File: src/rtl/mem_stage.sv
// MEM stage: drives the data-memory req/ack handshake, stalls upstream while an access is in flight,
// and loads the MEM/WB payload. Optional forwarding outputs are enabled by defining MEM_STAGE_FWD_EN.
module mem_stage #(
    parameter int DW = 64,
    parameter int RW = 5
) (
    input  logic          clk,
    input  logic          rst,
    input  logic [DW-1:0] ALUresult,
    input  logic [DW-1:0] WriteData,
    input  logic [RW-1:0] Rd,
    input  logic [1:0]    WB,
    input  logic [4:0]    M,
    output logic          mem_req,
    output logic          mem_we,
    output logic [DW-1:0] mem_addr,
    output logic [DW-1:0] mem_wdata,
    output logic [1:0]    mem_size,
    input  logic          mem_ack,
    input  logic [DW-1:0] mem_rdata,
    output logic          stall,
    output logic [DW-1:0] wb_data_out,
    output logic [RW-1:0] Rd_out,
    output logic          RegWrite_out
`ifdef MEM_STAGE_FWD_EN
    ,
    output logic          fwd_valid,
    output logic [RW-1:0] fwd_Rd,
    output logic [DW-1:0] fwd_data
`endif
);

    typedef enum logic [1:0] {
        S_IDLE = 2'd0,
        S_WAIT = 2'd1,
        S_DONE = 2'd2
    } state_t;

    state_t state_reg, state_next;

    logic          mem_req_reg,   mem_req_next;
    logic          mem_we_reg,    mem_we_next;
    logic [DW-1:0] mem_addr_reg,  mem_addr_next;
    logic [DW-1:0] mem_wdata_reg, mem_wdata_next;
    logic [1:0]    mem_size_reg,  mem_size_next;
    logic [DW-1:0] load_data_reg, load_data_next;
    logic [DW-1:0] wb_data_reg,   wb_data_next;
    logic [RW-1:0] rd_reg,        rd_next;
    logic          reg_write_reg, reg_write_next;

    logic          memop;
    logic [1:0]    size_code;
    logic [DW-1:0] lane_mask;

    // A write wins when both MemWrite and MemRead are set.
    assign memop     = M[0] | M[1];
    assign size_code = M[4] ? 2'd3 : M[3:2];

    // Byte-lane keep mask for zero-extending load data, driven by the registered size.
    generate
        for (genvar gi = 0; gi < DW / 8; gi++) begin : g_lane
            localparam bit KEEP_B = (gi < 1);
            localparam bit KEEP_H = (gi < 2);
            localparam bit KEEP_W = (gi < 4);
            logic keep;
            always_comb begin
                keep = 1'b1;
                case (mem_size_reg)
                    2'd0:    keep = KEEP_B;
                    2'd1:    keep = KEEP_H;
                    2'd2:    keep = KEEP_W;
                    default: keep = 1'b1;
                endcase
            end
            assign lane_mask[gi*8 +: 8] = {8{keep}};
        end
    endgenerate

    // State register.
    always_ff @(posedge clk or posedge rst) begin
        if (rst) begin
            state_reg <= S_IDLE;
        end else begin
            state_reg <= state_next;
        end
    end

    // Next-state logic.
    always_comb begin
        state_next = state_reg;
        case (state_reg)
            S_IDLE:  state_next = memop ? S_WAIT : S_IDLE;
            S_WAIT:  state_next = mem_ack ? S_DONE : S_WAIT;
            S_DONE:  state_next = S_IDLE;
            default: state_next = S_IDLE;
        endcase
    end

    // Output logic: stall plus next values for the request and MEM/WB registers.
    always_comb begin
        stall          = 1'b0;
        mem_req_next   = mem_req_reg;
        mem_we_next    = mem_we_reg;
        mem_addr_next  = mem_addr_reg;
        mem_wdata_next = mem_wdata_reg;
        mem_size_next  = mem_size_reg;
        load_data_next = load_data_reg;
        wb_data_next   = '0;
        rd_next        = '0;
        reg_write_next = 1'b0;
        case (state_reg)
            S_IDLE: begin
                if (memop) begin
                    stall          = 1'b1;
                    mem_req_next   = 1'b1;
                    mem_we_next    = M[0];
                    mem_addr_next  = ALUresult;
                    mem_wdata_next = WriteData;
                    mem_size_next  = size_code;
                end else begin
                    wb_data_next   = ALUresult;
                    rd_next        = Rd;
                    reg_write_next = WB[0];
                end
            end
            S_WAIT: begin
                stall = 1'b1;
                if (mem_ack) begin
                    mem_req_next = 1'b0;
                    if (!mem_we_reg) begin
                        load_data_next = mem_rdata & lane_mask;
                    end
                end
            end
            S_DONE: begin
                wb_data_next   = WB[1] ? load_data_reg : ALUresult;
                rd_next        = Rd;
                reg_write_next = WB[0];
            end
            default: begin
                stall = 1'b0;
            end
        endcase
        // Reset must clear stall immediately, even while upstream still presents a memory op.
        if (rst) begin
            stall = 1'b0;
        end
    end

    // Request and MEM/WB registers.
    always_ff @(posedge clk or posedge rst) begin
        if (rst) begin
            mem_req_reg   <= 1'b0;
            mem_we_reg    <= 1'b0;
            mem_addr_reg  <= '0;
            mem_wdata_reg <= '0;
            mem_size_reg  <= 2'd0;
            load_data_reg <= '0;
            wb_data_reg   <= '0;
            rd_reg        <= '0;
            reg_write_reg <= 1'b0;
        end else begin
            mem_req_reg   <= mem_req_next;
            mem_we_reg    <= mem_we_next;
            mem_addr_reg  <= mem_addr_next;
            mem_wdata_reg <= mem_wdata_next;
            mem_size_reg  <= mem_size_next;
            load_data_reg <= load_data_next;
            wb_data_reg   <= wb_data_next;
            rd_reg        <= rd_next;
            reg_write_reg <= reg_write_next;
        end
    end

    assign mem_req      = mem_req_reg;
    assign mem_we       = mem_we_reg;
    assign mem_addr     = mem_addr_reg;
    assign mem_wdata    = mem_wdata_reg;
    assign mem_size     = mem_size_reg;
    assign wb_data_out  = wb_data_reg;
    assign Rd_out       = rd_reg;
    assign RegWrite_out = reg_write_reg;

`ifdef MEM_STAGE_FWD_EN
    // Register 31 is never a forwarding source.
    assign fwd_valid = reg_write_reg & (rd_reg != RW'(31));
    assign fwd_Rd    = rd_reg;
    assign fwd_data  = wb_data_reg;
`endif

endmodule

File: config.mk
export PLATFORM = asap7
export DESIGN_NAME = mem_stage
export DESIGN_NICKNAME = d
export VERILOG_FILES = /design/src/rtl/mem_stage.sv
export SDC_FILE = /design/constraint.sdc
export NUM_CORES = 1
export LEC_CHECK = 0
export CORE_MARGIN = 2
export CORE_UTILIZATION = 65
export CORNER = BC
export CTS_BUF_LIST = BUFx2_ASAP7_75t_R
export DETAILED_ROUTE_END_ITERATION = 8
export DONT_BUFFER_PORTS = 1
export PLACE_DENSITY = 0.83
export SYNTH_ARGS = -nofsm -noshare
export SYNTH_HDL_FRONTEND = slang
export SYNTH_SLANG_ARGS = --single-unit
File: constraint.sdc
# times in ps, capacitances in fF
create_clock -name clk -period 850 [get_ports clk]
set_input_delay 170 -clock clk [delete_from_list [all_inputs] [get_ports clk]]
set_output_delay 170 -clock clk [all_outputs]
set_load 3 [all_outputs]
======== Yosys cells after proc, flatten, opt, wreduce, memory -nomap -nowiden ========
Cells that the tools add are included.
word-level totals
  word-level logic and storage cells ...... 47
  flip-flop bits (word level) ............. 268
  input port bits ......................... 207
  output and inout bits ................... 203
operators by class
  reductions and logical operators ........ 8
  mux-type cells .......................... 20
  equal/unequal tests ..................... 6
  bitwise logic cells ..................... 3
operator list
  kind                                            count
  2-to-1 mux 64 bit                               2
  case mux 64 bit (2 select lines)                1
  AND 64 bit                                      1
  case mux 5 bit (2 select lines)                 1
  2-to-1 mux 1 bit                                9
  case mux 1 bit (2 select lines)                 3
  AND reduction 3 bit                             2
  2-to-1 mux 5 bit                                1
  == test 2 x 1 -> 1 bit (second input constant)  2
  == test 2 bit (second input constant)           2
  logical NOT 2 bit                               2
  2-to-1 mux 2 bit                                2
  != test 2 bit (second input constant)           2
  case mux 2 bit (2 select lines)                 1
  OR reduction 3 bit                              1
  AND reduction 2 bit                             1
  nonzero test 2 bit                              1
  OR reduction 2 bit                              1
  inverter 1 bit                                  1
  OR 1 bit                                        1

======== Depth between registers and ports, before layout ========
  word-level depth ........................ 4
  mapped depth ............................ 6
  gate-level depth less buffers ........... 3

======== Worst setup path after synthesis ========
OpenSTA, ideal clock, no wires.
  path type ............................... input port to output port
  start ................................... input M[0]
  end ..................................... output stall
  stages on the path ...................... 3
  path slack .............................. 446.1 ps
  required time ........................... 680.0 ps
  data arrival time ....................... 233.9 ps
  path through ............................ NOR2x1 > BUFx2 > AOI211x1
on the way
  longest elaborated chain between the ends .. 4
RTL lines
  element                          RTL line  source
  start: declaration               13        input logic [4:0] M,
  OR 1 bit                         56        assign memop = M[0] | M[1];
  2-to-1 mux 1 bit                 113       if (memop) begin
  case mux 1 bit (2 select lines)  111       case (state_reg)
  2-to-1 mux 1 bit                 145       if (rst) begin
  end: declaration                 21        output logic stall,
Every way passes these cells.

======== Worst setup path after layout ========
  start ................................... register state_reg[0]
  end ..................................... output stall
on the way
  longest elaborated chain between the ends .. 3
  elaborated cells between the ends (all ways) .. 4
  those cells by class .................... eq/ne (1); mux (2); reduce/logical (1)
RTL lines
  element                                                      RTL line  source
  start: declaration                                           39        state_t state_reg, state_next;
  start signal: assignment                                     84        state_reg <= state_next;
  == test 2 x 1 -> 1 bit or logical NOT 2 bit (tied branches)  111
  case mux 1 bit (2 select lines) (*)                          111
  2-to-1 mux 1 bit (*)                                         145
Every way passes the cells marked *; elsewhere a longest branch is shown, timed or not.

==> reports/results.tsv <==
stage	metric	value	unit
synth	Cells after Synth	1330	
route	routed len/inst	2.80	um
power	clock share of power	12.8	%
sta	Max-slew headroom	18.9	%
power	switching pwr	0.824	mW
synth	sequential fraction of the synthesis area	54.1	%
die	die height	21.0	um
power	Comb pwr share	47.5	%
sta	total negative slack	0	ps
placed_design	Final Wtd Congestion	0.595	
global_route	first-pass GRT wire length	6.81	mm
route	Via density	7.91	
placed_design	port bufs	0	
clock_network	postcts setup bufs	0	
worst_setup_path	CP startpoint kind	register	
worst_setup_path	maximum net fanout on the critical path	92	
finish	share of cells above drive strength 1	22.6	%
worst_setup_path	Required @ worst endpoint	680	ps
route	DRT antenna net count	0	
worst_setup_path	worst r2r src	state_reg[0]	
clock_network	H-tree levels	2	
synth	Syn. warnings	1	
worst_setup_path	Critical Path Sink Type	output pin	
sta	Peak Freq	1.80	GHz
global_route	GRT Total Usage	12.2	%
sta	Final Max Slew Viols	0	
worst_setup_path	Worst EP arrival	387	ps
finish	area of the multi-input gates	64.3	um2
clock_network	clock latency on the worst-skew pair	69	ps
clock_network	post-CTS sizing	0	
worst_setup_path	CP delay by family, top	flip-flops	
run	max-cap violation count	0	
sta	final hold violations	0	
clock_network	Sink Count	268	
hold_path	Hold Path Class	reg2reg	
synth	post-synth cell types	23	
route	routed vias	13333	
power	P_leak	93.2	nW
finish	Final Cell Area	200	um2
clock_network	CTS tree	built	
clock_network	cts-stage hold buffer count	0	
finish	Layout Nets	1745	
worst_setup_path	crit-path cells	BUFx6f -> AOI211x1	
route	drt total wl	4.73	mm
hold_path	hold path start	load_data_reg[1]	
finish	Synth-to-Final Area Change	6.49	%
worst_setup_path	R2R setup slack	362	ps
synth	Mean Syn Cell Area	0.141	um2
finish	fillers	1444	
route	# DRC	0	
power	switch share	40.4	%
die	initial core utilization	66.3	%
sta	clock skew	6.27	ps
power	Peak VDD IR	4.26	mV
finish	sequential cell area	102	um2
synth	post-synthesis register bit count	268	
clock_network	Root Driver	BUFx2	
power	Internal	1.22	mW
synth	Synth async-reset ratio	100	%
route	iteration-0 DRC count of the detailed router	425	
placed_design	area post-placement	195	um2
route	first drt pass iteration count	4	
sta	Setup violations, final	0	
worst_setup_path	Setup crit start	state_reg[0]	
global_route	largest net degree at the start of global routing	120	
die	I/O Pins	410	
power	PD cells	10200	mW/mm2
worst_setup_path	kind of critical path	reg2out	
outcome	status	finished, final reports clean	
sta	unrepaired setup endpoints after global routing	false	
finish	antenna diode count	0	
clock_network	number of CTS-inserted buffers	44	
die	Chip Width	21.0	um
placed_design	DP Wirelength	3.30	mm
synth	Synth Flop Type	DFFASRHQNx1	
die	core area	283	um2
global_route	Overflow after GRT	0	
clock_network	Reg clk slew, reported paths	20	ps
global_route	vias in the first global route	11784	
worst_setup_path	slowest CP cell	DFFASRHQNx1	
clock_network	CTS max path bufs	3	
worst_setup_path	crit-path max cell delay	134	ps
sta	Worst-Margin Slew	260	ps
die	Rows	62	
die	Die Area	441	um2
power	share of power burned in registers	39.7	%
synth	Netlist Area Pre-Place	188	um2
sta	Final min period	557	ps
worst_setup_path	Critical path buffers and inverters	1	
sta	crit share post-route	65.5	%
cell families (layout without fill, tap and decap cells):
| family | count (synthesis) | in the layout | share of synthesized area [%] |
|---|---|---|---|
| flops | 268 | 268 | 54.1 |
| other cells | 1 | 268 | 0.0233 |
| compound gates | 200 | 200 | 10.6 |
| buf+inv | 394 | 359 | 11.6 |
| simple gates | 467 | 467 | 23.7 |
per-layer routing:
layer  GRT usage, %  wire (um)  vias to the layer above
M1                -          -                     4543
M2             23.8       1270                     6929
M3             22.6       2060                     1527
M4             8.30        934                      326
M5             6.34        448                        8
M6            0.196         16                        0
M7                0          0                        -
synth_stat cells (2+ instances only):
| cell | number | area [um2] |
|---|---|---|
| INVx1 | 277 | 12.1 |
| DFFASRHQNx1 | 268 | 102 |
| AND4x1 | 136 | 13.9 |
| OA21x2 | 131 | 13.4 |
| OR2x2 | 129 | 11.3 |
| BUFx2 | 89 | 6.49 |
| AND3x1 | 65 | 5.69 |
| OR3x1 | 65 | 5.69 |
| AO21x1 | 57 | 4.99 |
| AND5x1 | 56 | 6.53 |
| BUFx3 | 13 | 1.14 |
| BUFx6f | 12 | 1.75 |
| AOI21x1 | 9 | 1.05 |
| AND2x2 | 8 | 0.700 |
| NAND2x1 | 3 | 0.262 |
| OR4x1 | 3 | 0.306 |
| INVx2 | 2 | 0.117 |
| NOR2x1 | 2 | 0.175 |
through the flow:
step                      util [%]  setup WS [ps]  cells  power [mW]  hold WS [ps]
after floorplan                  -            169   1597        1.75          37.1
after global placement        68.8            354   1615        1.77          38.3
after global routing          70.6            294   1686        2.10          40.6
after CTS                     70.5            352   1685        2.03          39.6
final                         70.6            293   1686        2.04          39.0
after detailed placement      68.8            352   1615        1.78          39.3
path summary, 6_finish.rpt:
path,end,cells past startpoint
max,stall,2
min,load_data_reg[1],1
max reg2reg,load_data_reg[32],4
min reg2reg,load_data_reg[1],1
max in group asynchronous,wb_data_out[22],2
min in group asynchronous,mem_addr[54],1
layout by cell type (no fill, tap or decap), types with 2 or more instances in the layout:
cell type    instances
TIEHIx1            268
DFFASRHQNx1        268
INVx3                2
INVx2               10
AOI21x1              9
OR2x2              129
OA21x2             131
AO21x1              57
OR3x1               65
BUFx3                5
AND2x2               8
BUFx6f               4
BUFx2               61
AND5x1              56
NOR2x1               2
OR4x1                2
AND4x1             136
INVx1              276
AND3x1              65
NAND2x1              3
power groups by stage:
stage | clock network (mW) | registers, mW | logic, mW
CTS | 0.261 | 0.809 | 0.959
detailed placement | 0 | 0.823 | 0.957
finish | 0.262 | 0.810 | 0.968
global route | 0.278 | 0.818 | 1.00
global placement | 0 | 0.820 | 0.946
floorplan | 0 | 0.815 | 0.935
cell type report:
type                    instances  share of cell area, %
flip-flops and latches        268                   50.8
multi-input cells             667                   32.2
inverters                     279                   6.14
tie cells                     268                   5.87
clock buffers                  61                   2.22
well taps                     124                   1.81
repair buffers                 10                  0.671
clock inverters                 9                  0.263
Note: power is estimated with default switching activity, not from simulation.
